==> src/rtl/psum_requant.sv <==
// psum_requant: accumulates K-tile psums on a bias, then rounds, ReLUs and saturates to int8
module psum_requant #(
   parameter int PW = 17,
   parameter int AW = 24,
   parameter int OW = 8
) (
   input  logic                 clk,
   input  logic                 rst_n,
   input  logic [7:0]           i_cfg_tiles,
   input  logic [4:0]           i_cfg_shift,
   input  logic                 i_cfg_relu,
   input  logic signed [AW-1:0] i_bias,
   input  logic                 i_in_valid,
   output logic                 o_in_ready,
   input  logic signed [PW-1:0] i_in_psum,
   output logic                 o_out_valid,
   input  logic                 i_out_ready,
   output logic signed [OW-1:0] o_out_data,
   output logic                 o_busy,
   output logic                 o_ovf,
   input  logic                 i_ovf_clr
);
   typedef enum logic [1:0] {IDLE, ACC, QUANT, OUT} state_t;
   state_t r_state, w_next;
   logic signed [AW-1:0] r_acc;
   logic [7:0]           r_cnt, r_tiles;
   logic [4:0]           r_shift;
   logic                 r_relu, r_ovf;
   logic signed [OW-1:0] r_out;
   logic                 w_xfer, w_last, w_acc_ovf, w_hi, w_lo;
   logic [7:0]           w_tiles_eff;
   logic signed [AW-1:0] w_base, w_acc_nx;
   logic signed [AW:0]   w_ext, w_sum, w_half, w_rnd, w_q, w_r;
   logic signed [OW-1:0] w_qout;
   assign o_in_ready  = rst_n && (r_state == IDLE || r_state == ACC);
   assign w_xfer      = i_in_valid && o_in_ready;
   assign w_tiles_eff = (i_cfg_tiles == 8'd0) ? 8'd1 : i_cfg_tiles;
   // in IDLE the group length comes from the live pins, afterwards from the shadow copy
   assign w_last      = (r_state == IDLE) ? (w_tiles_eff == 8'd1) : (r_cnt + 8'd1 == r_tiles);
   // accumulate one bit wider so overflow is visible, then clamp to the AW-bit range
   assign w_base      = (r_state == IDLE) ? i_bias : r_acc;
   assign w_ext       = {{(AW + 1 - PW){i_in_psum[PW-1]}}, i_in_psum};
   assign w_sum       = {w_base[AW-1], w_base} + w_ext;
   assign w_acc_ovf   = w_sum[AW] ^ w_sum[AW-1];
   assign w_acc_nx    = w_acc_ovf ? (w_sum[AW] ? {1'b1, {(AW-1){1'b0}}} : {1'b0, {(AW-1){1'b1}}})
                                  : w_sum[AW-1:0];
   // round-half-up arithmetic shift at AW+1 bits so the rounding add cannot wrap
   assign w_half      = (r_shift == 5'd0) ? '0 : ((AW + 1)'(1) << (r_shift - 5'd1));
   assign w_rnd       = {r_acc[AW-1], r_acc} + w_half;
   assign w_q         = w_rnd >>> r_shift;
   assign w_r         = (r_relu && w_q[AW]) ? '0 : w_q;
   assign w_hi        = !w_r[AW] && (|w_r[AW-1:OW-1]);
   assign w_lo        = w_r[AW] && !(&w_r[AW-1:OW-1]);
   assign w_qout      = w_hi ? {1'b0, {(OW-1){1'b1}}} : w_lo ? {1'b1, {(OW-1){1'b0}}} : w_r[OW-1:0];
   assign o_out_valid = (r_state == OUT);
   assign o_busy      = (r_state != IDLE);
   assign o_out_data  = r_out;
   assign o_ovf       = r_ovf;
   // state register
   always_ff @(posedge clk or negedge rst_n) begin
      if (!rst_n) r_state <= IDLE;
      else        r_state <= w_next;
   end
   // next-state logic: accept psums until the group's last one, one QUANT cycle, then hold result
   always_comb begin
      w_next = r_state;
      unique case (r_state)
         IDLE, ACC: if (w_xfer) w_next = w_last ? QUANT : ACC;
         QUANT:     w_next = OUT;
         OUT:       if (i_out_ready) w_next = IDLE;
      endcase
   end
   // accumulator, group counter, shadow config, result register and sticky overflow
   always_ff @(posedge clk or negedge rst_n) begin
      if (!rst_n) begin
         r_acc   <= '0;
         r_cnt   <= '0;
         r_tiles <= 8'd1;
         r_shift <= '0;
         r_relu  <= 1'b0;
         r_out   <= '0;
         r_ovf   <= 1'b0;
      end else begin
         if (w_xfer) begin
            r_acc <= w_acc_nx;
            r_cnt <= (r_state == IDLE) ? 8'd1 : r_cnt + 8'd1;
         end
         if (w_xfer && r_state == IDLE) begin
            r_tiles <= w_tiles_eff;
            r_shift <= i_cfg_shift;
            r_relu  <= i_cfg_relu;
         end
         if (r_state == QUANT) r_out <= w_qout;
         r_ovf <= (w_xfer && w_acc_ovf) || (r_state == QUANT && (w_hi || w_lo)) || (r_ovf && !i_ovf_clr);
      end
   end
endmodule

==> config.mk <==
export PLATFORM = ihp-sg13g2
export DESIGN_NAME = psum_requant
export DESIGN_NICKNAME = d
export VERILOG_FILES = /design/src/rtl/psum_requant.sv
export SDC_FILE = /design/constraint.sdc
export NUM_CORES = 1
export LEC_CHECK = 0
export BUFFER_PORTS_ARGS = -buffer_cell sg13g2_buf_1
export CAP_MARGIN = 10
export CORE_ASPECT_RATIO = 0.75
export CORE_MARGIN = 20
export CORE_UTILIZATION = 30
export DETAILED_ROUTE_END_ITERATION = 10
export PLACE_DENSITY = 0.55
export SLEW_MARGIN = 20
export SYNTH_ARGS = -nofsm -noshare
export SYNTH_HDL_FRONTEND = slang
export SYNTH_SLANG_ARGS = --single-unit
==> constraint.sdc <==
create_clock -name clk -period 4.15 [get_ports clk]
set_clock_uncertainty 0.15 [all_clocks]
set_input_delay 0.2075 -clock clk [delete_from_list [all_inputs] [get_ports clk]]
set_output_delay 0.2075 -clock clk [all_outputs]
set_load 0.01 [all_outputs]
==> results of run 1 <==
==> stage by stage <==
step | total power [uW] | instances | setup WS [ps]
floorplan | 3740 | 1248 | 1250
global placement | 4530 | 1313 | 494
detailed placement | 4530 | 1313 | 459
CTS | 5370 | 1351 | 426
global route | 5800 | 1351 | 114
finish | 5440 | 1351 | 392
==> power breakdown <==
part / switching (uW) / internal, uW
clock network: 233 / 581
logic: 2080 / 1320
registers: 198 / 1030
==> synthesized netlist by cell type, types with 17 or more instances <==
library cell	number	area (um^2)
a21o_1	28	356
a21oi_1	89	807
a221oi_1	24	348
a22oi_1	59	640
and2_1	38	345
buf_1	75	544
buf_2	24	218
buf_4	17	247
dfrbpq_1	57	2790
inv_1	60	327
mux2_1	56	1020
nand2_1	150	1090
nand2b_1	22	200
nand3_1	59	535
nor2_1	114	827
nor3_1	38	345
o21ai_1	129	1170
xnor2_1	66	958
==> kinds of logic (layout without fill, tap and decap cells) <==
| kind of cell | count (synthesis) | after routing |
|---|---|---|
| buffers and inverters | 180 | 283 |
| XOR/XNOR | 71 | 71 |
| flip-flops | 57 | 57 |
| AO/OA/AOI/OAI | 333 | 333 |
| multiplexers | 68 | 68 |
| AND/OR/NAND/NOR | 539 | 539 |
==> area by class of cell <==
class | count | area (um^2)
Fill cell | 3350 | 32300
Multi-Input combinational cell | 1011 | 10600
Sequential cell | 57 | 2790
Timing Repair Buffer | 198 | 1570
Clock buffer | 17 | 749
Inverter | 61 | 334
Clock inverter | 7 | 38.1
==> state kept, by name, indices dropped and copies added (netlist names) <==
signal,flops
r_acc,24
o_out_data,8
r_cnt,8
r_tiles,8
r_shift,5
r_state,2
o_ovf,1
r_relu,1
==> critical path, cell delays in order, from the launching register on <==
cell and delay, ps:
dfrbpq_1 240, buf_1 190, nand2_1 130, nor2_1 160, buf_1 220, buf_1 180, a21oi_1 110, inv_1 60
nand2_1 130, nor4_1 420, o21ai_1 240, nand3_1 120, nand2_2 90, mux2_1 160, a221oi_1 310, and4_1 210
a21oi_1 60, nand2b_1 200, or4_1 240
==> path summary, 6_finish.rpt <==
| path | startpoint | to | slack [ps] | depth (start not counted) |
|---|---|---|---|---|
| min in group asynchronous | rst_n | o_out_data[3]$_DFFE_PN0P_ | 280 | 2 |
| max | r_shift[2]$_DFFE_PN0P_ | o_ovf$_DFF_PN0_ | 390 | 18 |
| min reg2reg | o_out_data[7]$_DFFE_PN0P_ | o_out_data[7]$_DFFE_PN0P_ | 130 | 2 |
| min | i_out_ready | r_state[1]$_DFFE_PN0P_ | 30 | 4 |
| max in group asynchronous | rst_n | r_acc[22]$_DFFE_PN0P_ | 2550 | 6 |
| max reg2reg | r_shift[2]$_DFFE_PN0P_ | o_ovf$_DFF_PN0_ | 390 | 18 |
==> metal layers <==
metal	track usage, %	vias to the layer above	share of wire (%)
Metal1	-	4615	-
Metal2	15.0	4259	43
Metal3	14.7	268	53
Metal4	0.0435	34	3.1
Metal5	0.330	-	1.5
==> qor.csv, run 1 <==
stage,metric,value,unit
placement,placed cell area,15100,um^2
grt,Tot GR Track Use,7.56,%
clocking,clk slew on worst S/H paths,30,ps
drt,Total Routed Length,40.7,mm
timing,fmax,266,MHz
placement,hpwl dp,34.1,mm
drt,WL Metal2,17.4,mm
drt,Routed wire per std cell,30.2,um
grt,vias in the first global route,9437,
floorplan,initial core utilization,30.7,%
timing,hold violation count in the final report,0,
finish,fin area,16100,um^2
run_status,status,"complete, but fails checks",
timing,final setup fails,0,
worst_setup_path,CP Class,reg2reg,
synth,compound-cell area share of the yosys netlist,22.8,%
finish,utilization after layout,33.3,%
synth,"Seq/Total Area, Yosys",18.8,%
grt,largest net degree at the start of global routing,17,
timing,RSZ-0062 raised after global routing,false,
synth,simple-gate share of the synthesized area,32.2,%
clocking,Max H-tree Level,4,
placement,IO Port Bufs,71,
finish,final net count,1406,
clocking,Clock Latency Late Sink,300,ps
floorplan,Ports,72,
finish,Ant. Diodes,0,
synth,XOR/XNOR Fraction of Synth Area,6.94,%
drt,drt drc,0,
worst_hold_path,Hold WC Path Type,in2reg,
worst_setup_path,crit path launch type,register,
clocking,post-CTS setup buffer count,0,
floorplan,die width,297,um
finish,Layout area overhead,8.45,%
synth,Post-Syn Area,14900,um^2
timing,period utilization,90.6,%
drt,DR WL Metal3,21.5,mm
floorplan,core area,48400,um^2
clocking,number of gates resized after CTS,0,
worst_setup_path,Crit Path Max Fanout,8,
drt,Starting DRT DRC Count,580,
clocking,Inserted Clock Buffers,17,
timing,Final min period,3760,ps
grt,total congestion overflow,0,
worst_setup_path,Worst EP arrival,3780,ps
clocking,clock sinks,57,
timing,Worst Tran Pin Value,659,ps
flow_run,max-cap viol count,0,
synth,Synth Register Bits,57,
timing,max_slew headroom,73.7,%
worst_setup_path,Worst EP required,4170,ps
worst_setup_path,CP Capture Type,register,
clocking,clock buffer depth,2,
grt,first-pass GRT wire length,61.7,mm
finish,share of layout cells above drive strength 1,3.33,%
run_status,failing checks,fanout limit,
floorplan,# rows,50,
synth,syn avg cell area,11.9,um^2
floorplan,Tap Cells,0,
finish,most frequent cells in the layout,"181 x buf_1, 150 x nand2_1, 129 x o21ai_1",
power,P_leak,2.07,uW
timing,hold_ws,27.8,ps
synth,Synth cell types,39,
drt,Vias/cell,6.79,
drt,post-route ant nets,0,
floorplan,die area,69100,um^2
synth,post-synthesis mux area share,9.68,%
power,PwrDens,338,nW/um^2
synth,yosys warns,1,
power,worst vdd ir,7020,uV
synth,largest family of logic cells by synthesized area,simple AND/OR/NAND/NOR gates,
timing,max-slew violations,0,
clocking,CTS root buf,buf_8,
floorplan,die height,233,um
timing,setup_tns,0,ps
drt,vias,9176,
clocking,CTS tree,built,
drt,Metal4 WL,1.26,mm
synth,ys flop type,dfrbpq_1,
finish,"commonest non-fill, non-tap cell in the layout",buf_1,
synth,"Net Count, Synth",1308,
drt,Pre-Repair DR Iteration Count,5,
grt,initial antenna violation count,0,
placement,GP Congestion,0.570,
timing,max-fanout violation count,1,
synth,Syn Inst Count,1248,
clocking,# hold bufs at CTS,14,
Note: power is estimated with default switching activity, not from simulation.
==> run 2, diff against run 1 <==
BUFFER_PORTS_ARGS = default   (was -buffer_cell sg13g2_buf_1)
DONT_BUFFER_PORTS = 1   (was default)
PLACE_DENSITY = 0.53   (was 0.55)
SKIP_LAST_GASP = 1   (was default)
==> run 2 against run 1 <==
Setup slack got worse by 100 ps. Global-route usage increased by 0.097 points. Combinational power about the same. The run still ends with fanout limit unresolved. Clock power decreased by 0.5%. Sequential share of layout area increased by 0.33 points. Critical path depth decreased by 2. Hold slack got worse by 20 ps.
==> qor.csv, run 2 (synthesized netlist as in run 1, its figures left out) <==
stage,metric,value,unit
drt,Routed wire per std cell,32.0,um
worst_setup_path,CP max stage cell,nor2b_1,
finish,most frequent cells in the layout,"150 x nand2_1, 129 x o21ai_1, 114 x nor2_1",
clocking,CTS tree,built,
worst_setup_path,R2R depth,16,
floorplan,# rows,50,
timing,final setup margin,292,ps
floorplan,Ports,72,
finish,Layout area overhead,6.44,%
run_status,failing checks,fanout limit,
worst_setup_path,CP Capture Type,register,
worst_setup_path,Worst EP required,4180,ps
drt,Vias/cell,6.88,
worst_setup_path,CP Class,reg2reg,
drt,vias,8901,
finish,multi-input logic area,10600,um^2
worst_setup_path,start of the worst register-to-register path,r_shift[0]$_DFFE_PN0P_,
worst_setup_path,R2R Path End,o_ovf$_DFF_PN0_,
finish,Top reg by flops,r_acc,
placement,DP Worst Slack,418,ps
grt,first-pass GRT wire length,61.3,mm
finish,final net count,1348,
finish,max reg flops,24,
clocking,post-CTS setup buffer count,0,
run_status,status,"complete, but fails checks",
drt,post-route ant nets,0,
worst_hold_path,hold path start,i_in_psum[8],
drt,drt drc,0,
floorplan,core area,48400,um^2
worst_setup_path,Crit. Startpoint,r_shift[0]$_DFFE_PN0P_,
finish,register area,2790,um^2
timing,hold violation count in the final report,0,
timing,max-slew violations,0,
clocking,CTS root buf,buf_8,
timing,final setup fails,0,
worst_hold_path,WHS Path Cells,4,
grt,initial antenna violation count,0,
finish,fill cell count,3325,
clocking,Max H-tree Level,4,
timing,RSZ-0062 raised after global routing,false,
finish,share of layout cells above drive strength 1,3.40,%
power,PwrDens,342,nW/um^2
timing,max_slew headroom,79.0,%
floorplan,die area,69100,um^2
power,P_leak,2.10,uW
placement,hpwl dp,33.4,mm
timing,fmax,259,MHz
grt,total congestion overflow,0,
timing,max-fanout violation count,1,
timing,period utilization,93.0,%
worst_setup_path,Worst EP arrival,3880,ps
drt,Pre-Repair DR Iteration Count,5,
clocking,clock sinks,57,
floorplan,Tap Cells,0,
power,worst vdd ir,6530,uV
drt,Total Routed Length,41.4,mm
timing,hold_ws,7.49,ps
clocking,clock buffer depth,2,
timing,Worst Tran Pin Value,528,ps
placement,GP Congestion,0.538,
worst_setup_path,crit path launch type,register,
drt,Starting DRT DRC Count,453,
flow_run,max-cap viol count,0,
floorplan,die width,297,um
worst_hold_path,hold path endpoint,r_acc[8]$_DFFE_PN0P_,
worst_hold_path,Hold WC Path Type,in2reg,
timing,setup_tns,0,ps
finish,"commonest non-fill, non-tap cell in the layout",nand2_1,
clocking,clk slew on worst S/H paths,30,ps
placement,IO Port Bufs,0,
worst_setup_path,Reg2Reg Setup Slack,290,ps
finish,Ant. Diodes,0,
worst_setup_path,crit-path cells,buf_1 > nor2b_1 > buf_1 > nand3_1 > mux2_1 > o21ai_1 > a221oi_1 > or2_1 > a221oi_1 > and4_1 > a21oi_1 > mux2_1 > a22oi_1 > a21oi_1 > nand2b_1 > or4_1,
grt,Tot GR Track Use,7.66,%
floorplan,initial core utilization,30.7,%
floorplan,die height,233,um
grt,largest net degree at the start of global routing,50,
grt,vias in the first global route,8979,
worst_setup_path,Crit Path Max Fanout,8,
timing,Final min period,3860,ps
clocking,Clock Latency Late Sink,310,ps
clocking,Inserted Clock Buffers,17,
worst_setup_path,critical path's largest stage delay,400,ps
==> run 2: cell types whose count changed in the layout (fill, tap and decap cells not counted), sizes merged <==
cell         before  now
dlygate4sd3      14   27
buf             201  130
==> run 2: how the worst max path moves through the flow <==
stage | endpoint
floorplan | o_ovf$_DFF_PN0_
global placement | o_out_data[6]$_DFFE_PN0P_
detailed placement | o_ovf$_DFF_PN0_
CTS | r_acc[1]$_DFFE_PN0P_
global route | r_acc[1]$_DFFE_PN0P_
finish | o_ovf$_DFF_PN0_
==> run 2: critical path: cells and delay by family, from the launching register on <==
family / cells / cell delay, ps
multiplexers: 2 / 310
AND/OR/NAND/NOR: 6 / 1520
buffers and inverters: 2 / 410
AO/OA/AOI/OAI: 6 / 1080
flip-flops: 1 / 250
==> run 2: cell type report <==
| type | instances | area share, % |
|---|---|---|
| clock buffers | 17 | 4.74 |
| multi-input cells | 1011 | 67.2 |
| clock inverters | 7 | 0.241 |
| repair buffers | 140 | 8.03 |
| inverters | 61 | 2.11 |
| flip-flops and latches | 57 | 17.7 |
==> run 2: timing repair <==
item	CTS	global route
endpoints found under the hold margin	74	3
setup endpoints to repair	0	0
resized for setup	0	0
hold buffers	24	3
==> run 2: power by group <==
group / switching, uW / internal, uW
combinational: 2050 / 1310
sequential: 205 / 1030
clock: 229 / 582
total: 2480 / 2920
==> run 2: routing by layer <==
| layer | global-route usage [%] | vias to the layer above | wire length (um) |
|---|---|---|---|
| Metal4 | 0.0745 | 6 | 1020 |
| Metal5 | 0 | - | 84 |
| Metal2 | 15.5 | 4183 | 18000 |
| Metal3 | 15.1 | 208 | 22300 |
| Metal1 | - | 4504 | - |
==> run 2: through the flow <==
| step | util, % | cells | total power (uW) | area [um^2] |
|---|---|---|---|---|
| 3_5_place_dp | 30.0 | 1234 | 4500 | 14500 |
| 2_1_floorplan | - | 1248 | 3740 | 14900 |
| 5_1_grt | 32.6 | 1293 | 5790 | 15800 |
| 4_1_cts | 32.4 | 1282 | 5350 | 15700 |
| 3_3_place_gp | 30.0 | 1234 | 4500 | 14500 |
| 6_report | 32.6 | 1293 | 5410 | 15800 |
==> run 3, diff against run 2 <==
PLACE_DENSITY = 0.55   (was 0.53)
clock period = 3.5 ns   (was 4.15 ns; I/O delays follow)
==> run 3 against run 2 <==
The run still ends with fanout limit unresolved. Final area rose by 4.3%. Clock power rose by 20%. Power rose by 23%. Hold slack improved by 0.58 ps.
==> qor.csv, run 3 (synthesized netlist as in run 1, its figures left out) <==
stage,metric,value,unit
floorplan,Ports,72,
flow_run,max-cap viol count,0,
worst_hold_path,hold path start,i_in_psum[16],
floorplan,core area,48400,um^2
finish,Layout area overhead,11.0,%
clocking,Max H-tree Level,4,
finish,"commonest non-fill, non-tap cell in the layout",buf_1,
clocking,clock buffer depth,2,
worst_setup_path,Worst EP required,3510,ps
floorplan,# rows,50,
drt,Total Routed Length,42.1,mm
power,worst vdd ir,15400,uV
worst_setup_path,R2R Path End,o_out_data[5]$_DFFE_PN0P_,
finish,Top reg by flops,r_acc,
power,total power,6640,uW
clocking,clk slew on worst S/H paths,30,ps
timing,max-slew violations,0,
finish,share of layout cells above drive strength 1,5.72,%
worst_setup_path,crit path launch type,register,
placement,hpwl dp,33.8,mm
grt,vias in the first global route,9201,
timing,hold violation count in the final report,0,
finish,most frequent cells in the layout,"158 x buf_1, 147 x nand2_1, 129 x o21ai_1",
worst_setup_path,Worst setup endpoint,o_out_data[5]$_DFFE_PN0P_,
drt,Routed wire per std cell,30.9,um
drt,Pre-Repair DR Iteration Count,6,
grt,largest net degree at the start of global routing,35,
floorplan,die width,297,um
worst_setup_path,CP Class,reg2reg,
floorplan,die height,233,um
worst_setup_path,R2R depth,18,
drt,drt drc,0,
worst_hold_path,Hold WC Path Type,in2reg,
floorplan,die area,69100,um^2
drt,Vias/cell,6.79,
placement,GP Congestion,0.567,
finish,max reg flops,24,
run_status,status,"complete, but fails checks",
timing,max-fanout violation count,1,
grt,total congestion overflow,0,
run_status,failing checks,fanout limit,
clocking,Inserted Clock Buffers,17,
timing,fmax,300,MHz
worst_setup_path,start of the worst register-to-register path,r_shift[1]$_DFFE_PN0P_,
timing,Worst Tran Pin Value,432,ps
clocking,Clock Latency Late Sink,300,ps
timing,period utilization,95.4,%
drt,post-route ant nets,0,
finish,Ant. Diodes,0,
worst_setup_path,Crit. Startpoint,r_shift[1]$_DFFE_PN0P_,
worst_setup_path,Reg2Reg Setup Slack,160,ps
worst_setup_path,CP Capture Type,register,
timing,setup_tns,0,ps
clocking,clock sinks,57,
timing,final setup fails,0,
finish,fill cell count,3290,
grt,Tot GR Track Use,7.72,%
placement,IO Port Bufs,0,
drt,Starting DRT DRC Count,516,
grt,first-pass GRT wire length,62.4,mm
floorplan,initial core utilization,30.7,%
timing,max_slew headroom,82.8,%
drt,vias,9266,
worst_setup_path,Worst EP arrival,3350,ps
grt,initial antenna violation count,0,
worst_setup_path,Crit Path Max Fanout,8,
floorplan,Tap Cells,0,
timing,Final min period,3340,ps
clocking,CTS root buf,buf_8,
finish,final net count,1419,
power,PwrDens,403,nW/um^2
finish,"non-filler cells, final",1364,
power,P_leak,2.06,uW
clocking,CTS tree,built,
placement,# placed instances,1275,
==> run 3: worst min path at each step <==
| stage | end | slack, ps | cells after the start |
|---|---|---|---|
| finish | r_acc[23]$_DFFE_PN0P_ | 8 | 3 |
| global route | r_acc[10]$_DFFE_PN0P_ | 0.007 | 5 |
| CTS | r_acc[8]$_DFFE_PN0P_ | 1 | 5 |
| detailed placement | r_shift[2]$_DFFE_PN0P_ | 130 | 2 |
| global placement | r_shift[4]$_DFFE_PN0P_ | 130 | 2 |
| floorplan | o_out_data[0]$_DFFE_PN0P_ | 120 | 0 |
==> run 3: report_power, final <==
group / total, uW / internal (uW) / switching [uW]
logic: 4190 / 1690 / 2500
registers: 1480 / 1230 / 251
clock network: 971 / 689 / 280
==> run 3: through the flow <==
| step | worst slack, ps | util [%] | cell area, um^2 | hold WS (ps) |
|---|---|---|---|---|
| final | 162 | 34.0 | 16500 | 8.08 |
| after global routing | -7.26 | 34.0 | 16500 | 0.00691 |
| after CTS | 46.5 | 33.3 | 16200 | 1.24 |
| after detailed placement | -120 | 30.6 | 14800 | 127 |
| after global placement | -174 | 30.6 | 14800 | 134 |
| after floorplan | 603 | - | 14900 | 121 |
==> run 3: cell type report <==
cell class	count	area, um^2	area share (%)
inverter	61	334	2.02
multi-input combinational	1011	10700	64.8
clock inverter	7	38.1	0.231
sequential	57	2790	16.9
timing repair buffer	211	1890	11.4
clock buffer	17	749	4.54
==> run 3: worst max-delay path, cell delays in order, from the launching register on <==
cell and delay (ps):
dfrbpq_1 270, buf_1 160, and2_2 170, nand3_1 170, xnor2_1 150, or4_1 250
a221oi_1 140, and4_2 280, nor3_2 100, a21o_1 130, a221oi_1 80, buf_2 130
mux4_1 190, nand3_1 140, o21ai_1 130, a21oi_1 110, nor4_2 190, a21oi_2 160
o21ai_1 120
==> run 3: metal layers <==
metal   vias up  share of wire, %  track usage [%]  routed length [um]
Metal5        -              0.46           0.0542                 195
Metal4       15               4.0           0.0124                1680
Metal3      304                53             15.0               22200
Metal2     4301                43             15.8               18100
Metal1     4646                 -                -                   -
==> run 3: timing repair <==
item                                    CTS  global route
setup buffers                             4            21
gates resized for setup                   2            19
endpoints found under the setup margin    8            25
pin swaps                                 2            20
hold endpoints to repair                 65             0
hold buffers                             30             0
